File: config.mk
export PLATFORM = asap7
export DESIGN_NAME = life_grid_streamer
export DESIGN_NICKNAME = d
export VERILOG_FILES = /design/src/rtl/life_grid_streamer.sv
export SDC_FILE = /design/constraint.sdc
export NUM_CORES = 1
export LEC_CHECK = 0
export ABC_CLOCK_PERIOD_IN_PS = 1215
export BUFFER_PORTS_ARGS = -buffer_cell BUFx2_ASAP7_75t_R
export CAP_MARGIN = 20
export CORE_AREA = 1 1 34 24.3
export CORNER = TC
export DETAILED_ROUTE_END_ITERATION = 8
export DIE_AREA = 0 0 35 25.3
export SLEW_MARGIN = 20
export SYNTH_ARGS = -nofsm -noshare
export SYNTH_HDL_FRONTEND = slang
export SYNTH_SLANG_ARGS = --single-unit
File: constraint.sdc
# times in ps, capacitances in fF
create_clock -name clk_i -period 1215 [get_ports clk_i]
set_input_delay 182.25 -clock clk_i [delete_from_list [all_inputs] [get_ports clk_i]]
set_output_delay 182.25 -clock clk_i [all_outputs]
set_load 0.5 [all_outputs]
File: src/rtl/life_grid_streamer.sv
// life_grid_streamer
// Captures a snapshot of the Game of Life grid into a shadow register and
// streams it out one row per valid/ready handshake. Each row is tagged with
// its index, start/end-of-frame markers, its own population and the running
// frame population. Every output is driven straight from a flop, so the sink's
// ready never reaches valid or the row data through logic.

module life_grid_streamer #(
    parameter  int M  = 16,
    parameter  int N  = 16,
    localparam int RW = (N > 1) ? $clog2(N) : 1,
    localparam int CW = $clog2(M + 1),
    localparam int FW = $clog2(M * N + 1)
) (
    input  logic             clk_i,
    input  logic             reset_n_i,
    input  logic [N*M-1:0]   grid_i,
    input  logic             snap_i,
    input  logic             row_ready_i,
    output logic             row_valid_o,
    output logic [M-1:0]     row_data_o,
    output logic [RW-1:0]    row_idx_o,
    output logic             sof_o,
    output logic             eof_o,
    output logic [CW-1:0]    row_pop_o,
    output logic [FW-1:0]    frame_pop_o,
    output logic             busy_o,
    output logic [7:0]       overrun_o
);

    typedef enum logic [0:0] {
        IDLE   = 1'b0,
        STREAM = 1'b1
    } state_t;

    localparam logic [RW-1:0] LAST_ROW = RW'(N - 1);

    // Number of live cells in one row.
    function automatic logic [CW-1:0] row_popcount(input logic [M-1:0] row);
        logic [CW-1:0] cnt;
        cnt = {CW{1'b0}};
        for (int i = 0; i < M; i++) begin
            cnt = cnt + CW'(row[i]);
        end
        return cnt;
    endfunction

    // Pick row idx out of a row-major flattened grid.
    function automatic logic [M-1:0] row_select(input logic [N*M-1:0] grid,
                                                input logic [RW-1:0]  idx);
        logic [M-1:0] sel;
        sel = {M{1'b0}};
        for (int y = 0; y < N; y++) begin
            sel = (idx == RW'(y)) ? grid[y*M +: M] : sel;
        end
        return sel;
    endfunction

    // Core state
    state_t          state_r,   state_nxt_s;
    logic [N*M-1:0]  shadow_r,  shadow_nxt_s;
    logic [RW-1:0]   row_idx_r, row_idx_nxt_s;
    logic [FW-1:0]   acc_r,     acc_nxt_s;
    logic [7:0]      overrun_r, overrun_nxt_s;

    // Registered outputs
    logic            row_valid_r, row_valid_nxt_s;
    logic [M-1:0]    row_data_r,  row_data_nxt_s;
    logic            sof_r,       sof_nxt_s;
    logic            eof_r,       eof_nxt_s;
    logic [CW-1:0]   row_pop_r,   row_pop_nxt_s;
    logic [FW-1:0]   frame_pop_r, frame_pop_nxt_s;
    logic            busy_r,      busy_nxt_s;

    // Handshake qualifiers
    logic            handshake_s;
    logic            final_hs_s;
    logic            snap_accept_s;
    logic            snap_reject_s;

    assign handshake_s   = row_valid_r & row_ready_i;
    assign final_hs_s    = handshake_s & (row_idx_r == LAST_ROW);
    assign snap_accept_s = snap_i & ((state_r == IDLE) | final_hs_s);
    assign snap_reject_s = snap_i & (state_r == STREAM) & ~final_hs_s;

    // Next-state logic: frame capture, row advance and accumulation.
    always_comb begin
        state_nxt_s   = state_r;
        shadow_nxt_s  = shadow_r;
        row_idx_nxt_s = row_idx_r;
        acc_nxt_s     = acc_r;
        case (state_r)
            IDLE: begin
                if (snap_accept_s) begin
                    state_nxt_s   = STREAM;
                    shadow_nxt_s  = grid_i;
                    row_idx_nxt_s = {RW{1'b0}};
                    acc_nxt_s     = {FW{1'b0}};
                end else begin
                    state_nxt_s   = IDLE;
                end
            end
            STREAM: begin
                if (snap_accept_s) begin
                    // Final row consumed and a new snapshot taken: no gap.
                    state_nxt_s   = STREAM;
                    shadow_nxt_s  = grid_i;
                    row_idx_nxt_s = {RW{1'b0}};
                    acc_nxt_s     = {FW{1'b0}};
                end else if (final_hs_s) begin
                    // Keep the full-frame total visible while idle.
                    state_nxt_s   = IDLE;
                    row_idx_nxt_s = {RW{1'b0}};
                    acc_nxt_s     = acc_r + FW'(row_pop_r);
                end else if (handshake_s) begin
                    row_idx_nxt_s = row_idx_r + RW'(1);
                    acc_nxt_s     = acc_r + FW'(row_pop_r);
                end else begin
                    state_nxt_s   = STREAM;
                end
            end
            default: begin
                state_nxt_s   = IDLE;
                row_idx_nxt_s = {RW{1'b0}};
                acc_nxt_s     = {FW{1'b0}};
            end
        endcase
    end

    // Saturating count of snapshot requests that arrive mid-frame.
    always_comb begin
        overrun_nxt_s = overrun_r;
        if (snap_reject_s && (overrun_r != 8'hFF)) begin
            overrun_nxt_s = overrun_r + 8'd1;
        end else begin
            overrun_nxt_s = overrun_r;
        end
    end

    // Output values for the next cycle, derived from the next core state.
    always_comb begin
        row_valid_nxt_s = 1'b0;
        busy_nxt_s      = 1'b0;
        row_data_nxt_s  = {M{1'b0}};
        sof_nxt_s       = 1'b0;
        eof_nxt_s       = 1'b0;
        if (state_nxt_s == STREAM) begin
            row_valid_nxt_s = 1'b1;
            busy_nxt_s      = 1'b1;
            row_data_nxt_s  = row_select(shadow_nxt_s, row_idx_nxt_s);
            sof_nxt_s       = (row_idx_nxt_s == {RW{1'b0}});
            eof_nxt_s       = (row_idx_nxt_s == LAST_ROW);
        end else begin
            row_valid_nxt_s = 1'b0;
            busy_nxt_s      = 1'b0;
            row_data_nxt_s  = {M{1'b0}};
            sof_nxt_s       = 1'b0;
            eof_nxt_s       = 1'b0;
        end
        row_pop_nxt_s = row_popcount(row_data_nxt_s);
        if (state_nxt_s == STREAM) begin
            frame_pop_nxt_s = acc_nxt_s + FW'(row_pop_nxt_s);
        end else begin
            frame_pop_nxt_s = acc_nxt_s;
        end
    end

    // State and output registers; reset aborts any frame in flight.
    always_ff @(posedge clk_i or negedge reset_n_i) begin
        if (!reset_n_i) begin
            state_r     <= IDLE;
            shadow_r    <= {(N*M){1'b0}};
            row_idx_r   <= {RW{1'b0}};
            acc_r       <= {FW{1'b0}};
            overrun_r   <= 8'd0;
            row_valid_r <= 1'b0;
            row_data_r  <= {M{1'b0}};
            sof_r       <= 1'b0;
            eof_r       <= 1'b0;
            row_pop_r   <= {CW{1'b0}};
            frame_pop_r <= {FW{1'b0}};
            busy_r      <= 1'b0;
        end else begin
            state_r     <= state_nxt_s;
            shadow_r    <= shadow_nxt_s;
            row_idx_r   <= row_idx_nxt_s;
            acc_r       <= acc_nxt_s;
            overrun_r   <= overrun_nxt_s;
            row_valid_r <= row_valid_nxt_s;
            row_data_r  <= row_data_nxt_s;
            sof_r       <= sof_nxt_s;
            eof_r       <= eof_nxt_s;
            row_pop_r   <= row_pop_nxt_s;
            frame_pop_r <= frame_pop_nxt_s;
            busy_r      <= busy_nxt_s;
        end
    end

    assign row_valid_o = row_valid_r;
    assign row_data_o  = row_data_r;
    assign row_idx_o   = row_idx_r;
    assign sof_o       = sof_r;
    assign eof_o       = eof_r;
    assign row_pop_o   = row_pop_r;
    assign frame_pop_o = frame_pop_r;
    assign busy_o      = busy_r;
    assign overrun_o   = overrun_r;

endmodule

* Yosys cells after proc, flatten, opt, wreduce, memory -nomap -nowiden *
Cells that the tools add are included.

word-level totals
  register bits after elaboration = 311
  output and inout port bits = 46

cells by class
  bitwise logic cells = 8
  eq/ne operators = 17
  reductions and logical operators = 2
  mux-type cells = 36
  $add $sub $neg = 19

operators with widths
  cell                                                  count
  2-to-1 mux 16 bit                                     17
  2-to-1 mux 256 bit                                    1
  adder 5 x 1 -> 5 bit                                  11
  2-to-1 mux 9 bit                                      5
  equality test 4 bit (second input constant)           9
  adder 9 x 5 -> 9 bit                                  2
  one-hot mux 9 bit (2 select lines)                    1
  equality test 4 x 3 -> 1 bit (second input constant)  4
  2-to-1 mux 4 bit                                      4
  adder 8 x 1 -> 8 bit (second input constant)          1
  equality test 4 x 2 -> 1 bit (second input constant)  2
  inequality test 8 bit (second input constant)         1
  one-hot mux 4 bit (2 select lines)                    1
  2-to-1 mux 1 bit                                      6
  adder 4 x 1 -> 5 bit                                  1
  bitwise AND 1 bit                                     5
  adder 3 x 1 -> 4 bit                                  1
  adder 4 x 1 -> 4 bit (second input constant)          1
  equality test 4 x 1 -> 1 bit (second input constant)  1
  zero test 4 bit                                       1
  adder 2 x 1 -> 3 bit                                  1
  adder 1 x 1 -> 2 bit                                  1
  NOT 1 bit                                             2
  one-hot mux 1 bit (2 select lines)                    1
  2 further kinds                                       2

* Depth between registers and ports, before layout *
Gate-level depths: netlist (run 1).

  depth after elaboration = 41
  gate-level depth with buffers = 36
  gate-level depth less buffers = 30

* Least setup slack after synthesis (run 1) *
OpenSTA, ideal clock, no wires.

  path type = input-to-reg
  from = in snap_i
  to = reg frame_pop_r[6] (netlist: frame_pop_o[6])
  path buffers = 8
  library setup time = 18.8 ps
  path slack = -25.2 ps
  stages = 34
  arrival time = 1,221.5 ps
  path through = BUFx6f AND2x2 AO32x1 BUFx6f BUFx6f BUFx4f BUFx3 BUFx3 BUFx3 NOR2x1 AOI21x1 AO221x1 AO21x1 FAx1 FAx1 INVx1 FAx1 INVx1 FAx1 NAND2x1 OR2x2 OAI22x1 OR5x1 BUFx3 AND2x2 FAx1 INVx1 FAx1 INVx1 FAx1 OA22x2 MAJx2 XOR2x2 AND2x2

between the ends
  cells in the longest elaborated chain, start to end = 38
  elaborated cells on any way between the ends = 61

RTL lines
  element                              RTL line  RTL
  start, declared                      18        input logic snap_i,
  bitwise AND 1 bit *                  83        assign snap_accept_s = snap_i & ((state_r == IDLE) | final_hs_s);
  2-to-1 mux 4 bit (on tied branches)  104, 94
  one-hot mux 4 bit (2 select lines)   92        case (state_r)
  zero test 4 bit                      54        sel = (idx == RW'(y)) ? grid[y*M +: M] : sel;
  2-to-1 mux 16 bit (16 in series)     54
  2-to-1 mux 16 bit *                  147       if (state_nxt_s == STREAM) begin
  adder 1 x 1 -> 2 bit                 43        cnt = cnt + CW'(row[i]);
  adder 2 x 1 -> 3 bit                 43
  adder 3 x 1 -> 4 bit                 43
  adder 4 x 1 -> 5 bit                 43
  adder 5 x 1 -> 5 bit (10 in series)  43
  adder 5 x 1 -> 5 bit *               43
  via row_pop_nxt_s[0]                 71        logic [CW-1:0] row_pop_r, row_pop_nxt_s;
  adder 9 x 5 -> 9 bit *               162       frame_pop_nxt_s = acc_nxt_s + FW'(row_pop_nxt_s);
  2-to-1 mux 9 bit *                   161       if (state_nxt_s == STREAM) begin
  via frame_pop_nxt_s[6]               72        logic [FW-1:0] frame_pop_r, frame_pop_nxt_s;
  end signal, assigned                 181       frame_pop_r <= {FW{1'b0}};
  end signal, assigned                 194       frame_pop_r <= frame_pop_nxt_s;
  end, declared                        72

The timed path passes the listed nets; every way through them passes the cells marked *.
A chain may end at the register's enable or synchronous reset.

* Worst setup path in the final report (run 1) *
  from = in row_ready_i
  to = reg frame_pop_r[6] (netlist: frame_pop_o[6])

between the ends
  elaborated cells on any way between the ends = 69

RTL lines
  element                             RTL line  RTL
  start, declared                     19        input logic row_ready_i,
  bitwise AND 1 bit                   81        assign handshake_s = row_valid_r & row_ready_i;
  bitwise AND 1 bit                   82        assign final_hs_s = handshake_s & (row_idx_r == LAST_ROW);
  OR 1 bit                            83
  bitwise AND 1 bit                   83
  2-to-1 mux 256 bit                  94, 104
  via shadow_nxt_s[215]               61        logic [N*M-1:0] shadow_r, shadow_nxt_s;
  2-to-1 mux 16 bit (3 in series)     54
  2-to-1 mux 16 bit                   147
  adder 5 x 1 -> 5 bit (9 in series)  43
  adder 9 x 5 -> 9 bit                162
  2-to-1 mux 9 bit                    161
  via frame_pop_nxt_s[6]              72

The timed path passes the listed nets, and every way through them passes these cells.

==> results.yml, run 1 <==
placed_design:
  post-place-ws_ps: -30.01
  globalplace.congestion: 0.5814
  dp.cells: 2375
  hpwl_um: 5268
  portBuffers: 305
global_route:
  global_router_s_overall_resource_usage: 0.08867
  grt_pass1_vias: 16080
  wire_length_of_the_first_global_routing_pass_um: 9703
  global_route.overflow_total: 0
  largest_net_degree_at_the_start_of_global_routing: 109
clocking:
  number_of_buffers_created_by_cts: 19
  cts.reportedPaths.clkPinSlew_ps: 17
  tritoncts: "built"
  htree_num_levels: 1
  worstSkewPairLatency_ps: 92
  postCtsHoldBufs: 0
  postCtsSetupBuffers: 0
  cts_root_buffer_type: "BUFx8_ASAP7_75t_R"
  cts.sink_count: 310
  post_cts_resize_count: 0
  clk_path_buf_depth: 3
drt:
  wl_m4_um: 783
  route.final.wire_length_um: 6674
  routed_wire_length_per_instance_um: 2.772
  detail_route.iter0.violations: 567
  remaining_drc_errors: 0
  drt_pre_antenna_iters: 5
  drtAntennaViolNets: 0
  post_drt_via_cell_ratio: 7.186
  wl_m3_um: 3050
  vias: 17300
  detail_route.wirelength.m2_um: 2629
floorplanning:
  top_level_ports: 306
  die_width_um: 35
  design.core.area_um2: 764.9
  fp.dieH_um: 25.30
  placementRows: 86
  initial_core_util: 0.3061
  floorplan.die_area_um2: 885.5
cells_and_area:
  antenna-diode-count: 0
  final_cells: 2408
  sequential_cell_area_um2: 117.5
  nNetsFinal: 2457
  post_route_cells_drive_above_1_share: 0.2696
  layout.cells.most_common_list: "DFFASRHQNx1_ASAP7_75t_R (310), TIEHIx1_ASAP7_75t_R (310), BUFx2_ASAP7_75t_R (305)"
  final.fill_count: 3618
  area_growth_syn_to_layout_pct: 22.78
  final_util: 0.3758
  footprint_of_the_multi_input_gates_um2: 101.5
sta:
  unrepaired_setup_endpoints_after_global_routing: "false"
  timing_worst_slew_pin_value_ps: 273.7
  finalHoldViolations: 0
  maxClockFrequency_mhz: 859.6
  layout_worst_path_cycle_share: 0.9575
  finClkSkew_ps: 10.22
  max_slew_margin: 0.1448
  fin_ws_ps: 51.69
  final-max-slew-violation-count: 0
  final_period_demand_of_the_worst_path_ps: 1163
  setup_viol: 0
yosys:
  post_synth_instance_area_um2: 234.1
  cell_taking_the_most_area_after_synthesis: "DFFASRHQNx1_ASAP7_75t_R"
  yosysWarningCount: 1
  synth-seq-area-share: 0.5020
  postSynthCellCount: 1531
  dominantRegCellSynth: "DFFASRHQNx1_ASAP7_75t_R"
  postSynthRegisterBits: 310
  synth.top_cell.area_share: 0.5020
  post_synth.cell_area_avg_um2: 0.1529
  synth_top_cells_by_area: "DFFASRHQNx1_ASAP7_75t_R (50%), NOR2x1_ASAP7_75t_R (11%), AO21x1_ASAP7_75t_R (9.9%), AOI21x1_ASAP7_75t_R (3.1%), INVx1_ASAP7_75t_R (2.0%)"
  synth-async-reset-ratio: 1.000
  yosys.cell_types.count: 47
worst_setup_path:
  cpMostUsedCell: "FAx1_ASAP7_75t_R"
  worst_ep_required_time_ps: 1282
  cp_data_arrival_time_ps: 1230
  critPathMaxFanout: 33
  critical_path.max_stage_delay_ps: 87
  worst_setup_path_start_kind: "input pin"
  cpMaxStageDelayCell: "FAx1_ASAP7_75t_R"
  critical_path_endpoint_category: "flip-flop"
  worst-setup-path-type: "in -> reg"
hold_path:
  path_class_of_the_lowest_slack_min_delay_path: "reg -> reg"
run_status:
  outcome: "completed"
flow_run:
  max_cap_viols: 0
[through the flow]
stage | hold WS (ps) | cell area (µm²) | setup TNS, ps
5_1_grt | 61.62 | 287.4 | 0
3_3_place_gp | 59.71 | 279.3 | -64.59
6_report | 59.94 | 287.4 | 0
3_5_place_dp | 61.24 | 279.3 | -65.07
2_1_floorplan | 56.67 | 248.4 | -6.262
4_1_cts | 60.72 | 287.4 | 0
[path summary, 6_finish.rpt]
path	depth (start not counted)	start	slack (ps)	end
max in group asynchronous	2	reset_n_i	920	shadow_r[70]
hold reg to reg	1	overrun_o[6]	60	overrun_o[7]
min in group asynchronous	1	reset_n_i	102	frame_pop_o[8]
setup / recovery	32	row_ready_i	52	frame_pop_o[6]
setup reg to reg	31	row_idx_o[1]	68	frame_pop_o[6]
hold / removal	1	overrun_o[6]	60	overrun_o[7]
[flip-flops by register name, summed over array words and instances, names as in the netlist]
signal / count
row_data_o: 16
shadow_r: 256
row_idx_o: 4
acc_r: 9
eof_o: 1
sof_o: 1
overrun_o: 8
frame_pop_o: 9
busy_o: 1
row_pop_o: 5
[synthesized netlist by cell type (all sizes together), types with 3 or more instances]
master       n
AO22        15
OR2         12
AOI22        3
AO21       269
NOR3         5
OR3         25
AOI221      18
AND2        49
AOI21       62
MAJ          3
BUF        116
INV        111
FA          17
OA211       10
OA21        11
AND3        17
XNOR2       12
XOR2         6
AO32         6
AND5        14
AND4         6
DFFASRHQN  310
OR5         21
AO221       29
OR4         46
NAND2       28
NOR2       290
OA31         4
OAI21       10
[cell families (layout without fill, tap and decap cells)]
| group | count (synthesis) | in the layout | synth area share |
|---|---|---|---|
| simple gates | 514 | 514 | 0.2034 |
| flops | 310 | 310 | 0.5020 |
| xor+xnor | 18 | 18 | 0.01239 |
| buf+inv | 227 | 579 | 0.06533 |
| other cells | 1 | 310 | 0.0001868 |
| compound gates | 441 | 441 | 0.2002 |
| fa+ha+maj | 20 | 20 | 0.01650 |
[metal layers]
layer | up-vias | global-route usage | part of all wire
M1 | 6171 | - | -
M2 | 9745 | 0.2146 | 0.39
M3 | 1180 | 0.1695 | 0.46
M4 | 208 | 0.03549 | 0.12
M5 | 0 | 0.01591 | 0.031
M6 | 0 | 0 | 0
M7 | - | 0 | 0
[final cells by class]
type | count | area share
tap | 216 | 0.02191
clock inverter | 8 | 0.005326
tie | 310 | 0.04717
clock buffer | 25 | 0.02318
sequential | 310 | 0.4088
multi-input combinational | 993 | 0.3531
timing repair buffer | 435 | 0.1234
inverter | 111 | 0.01709
[critical path: cells and delay by family]
kind / cells / cell delay, ps
fa+ha+maj: 8 / 365
compound gates: 5 / 152
simple gates: 8 / 194
buf+inv: 10 / 275
xor+xnor: 1 / 22
Power of run 1 is left out: the tool's default activity adds up to more than one toggle a clock period on the data nets, which glitch-free logic cannot reach.
==> run 2: changes to the inputs <==
ABC_CLOCK_PERIOD_IN_PS = 1010   (was 1215)
BUFFER_PORTS_ARGS = -buffer_cell BUFx4_ASAP7_75t_R   (was -buffer_cell BUFx2_ASAP7_75t_R)
clock period = 1010 ps   (was 1215 ps; I/O delays follow)
==> results.yml, run 2 (synthesis gave the netlist of run 1 again) <==
run_status:
  outcome: "finished, violations left"
  failed_checks: "negative setup slack"
worst_setup_path:
  worstReg2RegEnd: "frame_pop_o[6]"
  r2r_setup_slack_ps: -63
  cpMaxStageDelayCell: "FAx1_ASAP7_75t_R"
  critPathMaxFanout: 6
  critical_path_endpoint_category: "flip-flop"
  crit-reg2reg-launch: "row_idx_o[1]"
  worst_setup_path_start_kind: "input pin"
  reg2regPathDepth: 32
  cpMostUsedCell: "FAx1_ASAP7_75t_R"
  startpoint: "snap_i"
  worst_ep_required_time_ps: 1076
  cp_data_arrival_time_ps: 1143
  worst-setup-path-type: "in -> reg"
  critical_path.max_stage_delay_ps: 63
drt:
  routed_wire_length_per_instance_um: 2.674
  remaining_drc_errors: 0
  wl_m4_um: 718
  route.final.wire_length_um: 6717
  detail_route.iter0.violations: 465
  drtAntennaViolNets: 0
  vias: 17780
  drt_pre_antenna_iters: 4
  wl_m3_um: 3034
  post_drt_via_cell_ratio: 7.076
  detail_route.wirelength.m2_um: 2705
hold_path:
  path_class_of_the_lowest_slack_min_delay_path: "in -> async"
flow_run:
  max_cap_viols: 0
placed_design:
  post-place-ws_ps: -162.2
  dpl-instance-area_um2: 295.8
  portBuffers: 305
  hpwl_um: 5255
  globalplace.congestion: 0.5710
cells_and_area:
  final.fill_count: 3674
  largest_reg_flops: 256
  layout.cells.most_common_list: "DFFASRHQNx1_ASAP7_75t_R (310), TIEHIx1_ASAP7_75t_R (310), BUFx4_ASAP7_75t_R (303)"
  most_flop_heavy_register: "shadow_r"
  footprint_of_the_multi_input_gates_um2: 101.8
  area_growth_syn_to_layout_pct: 31.09
  post_route_cells_drive_above_1_share: 0.3057
  antenna-diode-count: 0
  finish.instance_area_um2: 306.9
  nNetsFinal: 2561
  sequential_cell_area_um2: 117.5
sta:
  setup_viol: 6
  fin_ws_ps: -66.28
  final_period_demand_of_the_worst_path_ps: 1076
  max_slew_margin: 0.2434
  finClkSkew_ps: 10.40
  maxClockFrequency_mhz: 929.1
  finalHoldViolations: 0
  final-max-slew-violation-count: 0
  layout_worst_path_cycle_share: 1.066
  timing_worst_slew_pin_value_ps: 242.1
  unrepaired_setup_endpoints_after_global_routing: "true"
floorplanning:
  initial_core_util: 0.3061
  top_level_ports: 306
  design.core.area_um2: 764.9
  floorplan.die_area_um2: 885.5
  placementRows: 86
  die_width_um: 35
  fp.dieH_um: 25.30
clocking:
  htree_num_levels: 1
  worstSkewPairLatency_ps: 92
  cts.reportedPaths.clkPinSlew_ps: 16
  tritoncts: "built"
  number_of_buffers_created_by_cts: 18
  clk_path_buf_depth: 3
  cts_root_buffer_type: "BUFx8_ASAP7_75t_R"
  cts.sink_count: 310
global_route:
  grt_busiest_layer: "M2"
  global_router_s_overall_resource_usage: 0.08896
  grt_util_m2: 0.2194
  global_route.overflow_total: 0
  global_route.usage.m4: 0.02972
  largest_net_degree_at_the_start_of_global_routing: 104
  gr_util_m3: 0.1683
  grt_pass1_vias: 16420
  wire_length_of_the_first_global_routing_pass_um: 9773
run 2: worst max path at each step:
stage,slack [ps],cells after the start,end
3_3_place_gp,-156,33,frame_pop_o[6]
2_1_floorplan,-181,34,frame_pop_o[6]
6_report,-66,33,frame_pop_o[6]
3_5_place_dp,-162,33,frame_pop_o[6]
5_1_grt,-113,32,frame_pop_o[6]
4_1_cts,-63,30,frame_pop_o[6]
run 2: routing by layer:
metal | vias up | share of wire
M7 | - | 0
M6 | 0 | 0
M5 | 0 | 0.039
M4 | 219 | 0.11
M3 | 1154 | 0.45
M2 | 10030 | 0.40
M1 | 6377 | -
run 2: area by class of cell:
type	instances	area share
Clock buffer	27	0.02295
Clock inverter	5	0.001378
Inverter	111	0.01611
Multi-Input combinational cell	993	0.3318
Sequential cell	310	0.3829
Tap cell	216	0.02052
Tie cell	310	0.04418
Timing Repair Buffer	540	0.1801
run 2: through the flow:
stage | TNS [ps] | util | hold WS, ps | cells
floorplan | -922.4 | - | 56.67 | 1840
global placement | -796.6 | 0.3867 | 59.53 | 2457
detailed placement | -851.7 | 0.3867 | 60.84 | 2457
CTS | -222.8 | 0.3998 | 60.44 | 2506
global route | -520.5 | 0.4012 | 48.66 | 2512
finish | -250.2 | 0.4012 | 54.95 | 2512
run 2: worst max-delay path: cells and delay by family:
kind	cells	cell delay, ps
AOI/OAI and AO/OA	6	206
xor gates and xnor gates	1	32
adders and majority gates	9	368
and+or+nand+nor	6	127
buffers and inverters	11	252
run 2: what timing repair did:
| item | in CTS | in global routing |
|---|---|---|
| gates cloned | 3 | 0 |
| endpoints found under the setup margin | 6 | 7 |
| setup buffers | 14 | 5 |
| pin swaps | 25 | 4 |
| resized for setup | 22 | 4 |
| hold buffers | 0 | 0 |
Power of run 2 is left out for the same reason.
==> run 3: changes to the inputs <==
CTS_BUF_LIST = BUFx8_ASAP7_75t_R   (was not set)
SETUP_SLACK_MARGIN = 5.0   (was not set)
==> results.yml, run 3 (synthesis gave the netlist of run 1 again) <==
clocking:
  htree_num_levels: 2
  worstSkewPairLatency_ps: 87
  cts_root_buffer_type: "BUFx8_ASAP7_75t_R"
  cts.sink_count: 310
  tritoncts: "built"
  clk_path_buf_depth: 3
  cts.reportedPaths.clkPinSlew_ps: 14
  number_of_buffers_created_by_cts: 39
floorplanning:
  floorplan.die_area_um2: 885.5
  die_width_um: 35
  initial_core_util: 0.3061
  design.core.area_um2: 764.9
  fp.dieH_um: 25.30
  top_level_ports: 306
  placementRows: 86
worst_setup_path:
  critPathMaxFanout: 39
  worst_ep_required_time_ps: 1076
  cpMaxStageDelayCell: "FAx1_ASAP7_75t_R"
  worst-setup-path-type: "in -> reg"
  critical_path.max_stage_delay_ps: 67
  number_of_buffer_and_inverter_stages_on_the_critical_path: 14
  critical_path_endpoint_category: "flip-flop"
  cpMostUsedCell: "FAx1_ASAP7_75t_R"
  cp_data_arrival_time_ps: 1141
  worst_setup_path_start_kind: "input pin"
  crit-reg2reg-launch: "row_idx_o[0]"
  critical-path-top-delay-family: "buffers and inverters"
  startpoint: "snap_i"
sta:
  timing_worst_slew_pin_value_ps: 237.4
  maxClockFrequency_mhz: 930.5
  setup-tns-final_ps: -239.7
  unrepaired_setup_endpoints_after_global_routing: "true"
  final_period_demand_of_the_worst_path_ps: 1075
  finalHoldViolations: 0
  finClkSkew_ps: 6.165
  final-max-slew-violation-count: 0
  max_slew_margin: 0.2580
  layout_worst_path_cycle_share: 1.064
  fin_hold_ws_ps: 58.83
  fin_ws_ps: -64.75
  setup_viol: 6
cells_and_area:
  final_util: 0.4031
  post_route_cells_drive_above_1_share: 0.3116
  final_cells: 2543
  antenna-diode-count: 0
  area_growth_syn_to_layout_pct: 31.71
  layout.cells.most_common_list: "DFFASRHQNx1_ASAP7_75t_R (310), TIEHIx1_ASAP7_75t_R (310), BUFx4_ASAP7_75t_R (303)"
  most_flop_heavy_register: "shadow_r"
  largest_reg_flops: 256
  nNetsFinal: 2582
  final.fill_count: 3683
placed_design:
  globalplace.congestion: 0.5710
  dp.cells: 2457
  hpwl_um: 5255
  portBuffers: 305
drt:
  vias: 17890
  drtAntennaViolNets: 0
  routed_wire_length_per_instance_um: 2.667
  remaining_drc_errors: 0
  detail_route.iter0.violations: 488
  post_drt_via_cell_ratio: 7.033
  drt_pre_antenna_iters: 4
  route.final.wire_length_um: 6782
flow_run:
  max_cap_viols: 0
run_status:
  outcome: "finished, violations left"
  failed_checks: "negative setup slack"
global_route:
  wire_length_of_the_first_global_routing_pass_um: 9882
  global_router_s_overall_resource_usage: 0.09069
  grt_pass1_vias: 16650
  largest_net_degree_at_the_start_of_global_routing: 104
  global_route.overflow_total: 0
hold_path:
  path_class_of_the_lowest_slack_min_delay_path: "in -> async"
run 3: cell count changes in the layout (fill, tap and decap cells not counted), sizes merged:
| cell | previous run | this run |
|---|---|---|
| BUF | 567 | 585 |
| INV | 116 | 129 |
run 3: per-stage QoR:
stage                     cell area, µm²  setup slack, ps
after floorplan                    248.4           -180.5
after global placement             295.8           -155.9
after detailed placement           295.8           -162.2
after CTS                          307.2           -64.15
after global routing               308.4           -111.3
final                              308.4           -64.75
run 3: what timing repair did:
item,4_1_cts,5_1_grt
setup buffers,14,5
pin swaps,25,4
resized for setup,22,4
hold endpoints to repair,0,0
hold buffers,0,0
setup endpoints to repair,6,7
gates cloned,3,0
run 3: path summary, 6_finish.rpt:
| kind | endpoint | slack [ps] | cells past startpoint |
|---|---|---|---|
| max reg2reg | frame_pop_o[6] | -62 | 31 |
| min | acc_r[7] | 59 | 1 |
| max | frame_pop_o[6] | -65 | 33 |
| max in group asynchronous | shadow_r[150] | 757 | 3 |
| min in group clk_i | overrun_o[7] | 60 | 1 |
| min reg2reg | overrun_o[7] | 60 | 1 |
run 3: layout make-up:
class / instances / area [µm²] / area share
flip-flops and latches: 310 / 117.5 / 0.3811
inverters: 111 / 4.943 / 0.01603
repair buffers: 540 / 55.27 / 0.1793
clock inverters: 18 / 1.050 / 0.003404
well taps: 216 / 6.299 / 0.02043
clock buffers: 45 / 7.873 / 0.02553
tie cells: 310 / 13.56 / 0.04397
multi-input cells: 993 / 101.8 / 0.3303
run 3: worst reg2reg max path, delay by kind of cell (launching register included):
kind	cells	stage delay, ps
AND/OR/NAND/NOR	6	162
XOR/XNOR	1	32
buffers and inverters	9	215
flip-flops	1	76
adder cells (fa/ha/maj)	9	383
AO/OA/AOI/OAI	6	185
run 3: layer usage:
layer  wire, µm  part of all wire  GRT usage
M7            0                 0          0
M6            0                 0          0
M5          274             0.040    0.02389
M4          772              0.11    0.03437
M3         3035              0.45     0.1683
M2         2700              0.40     0.2206
Power of run 3 is left out for the same reason.
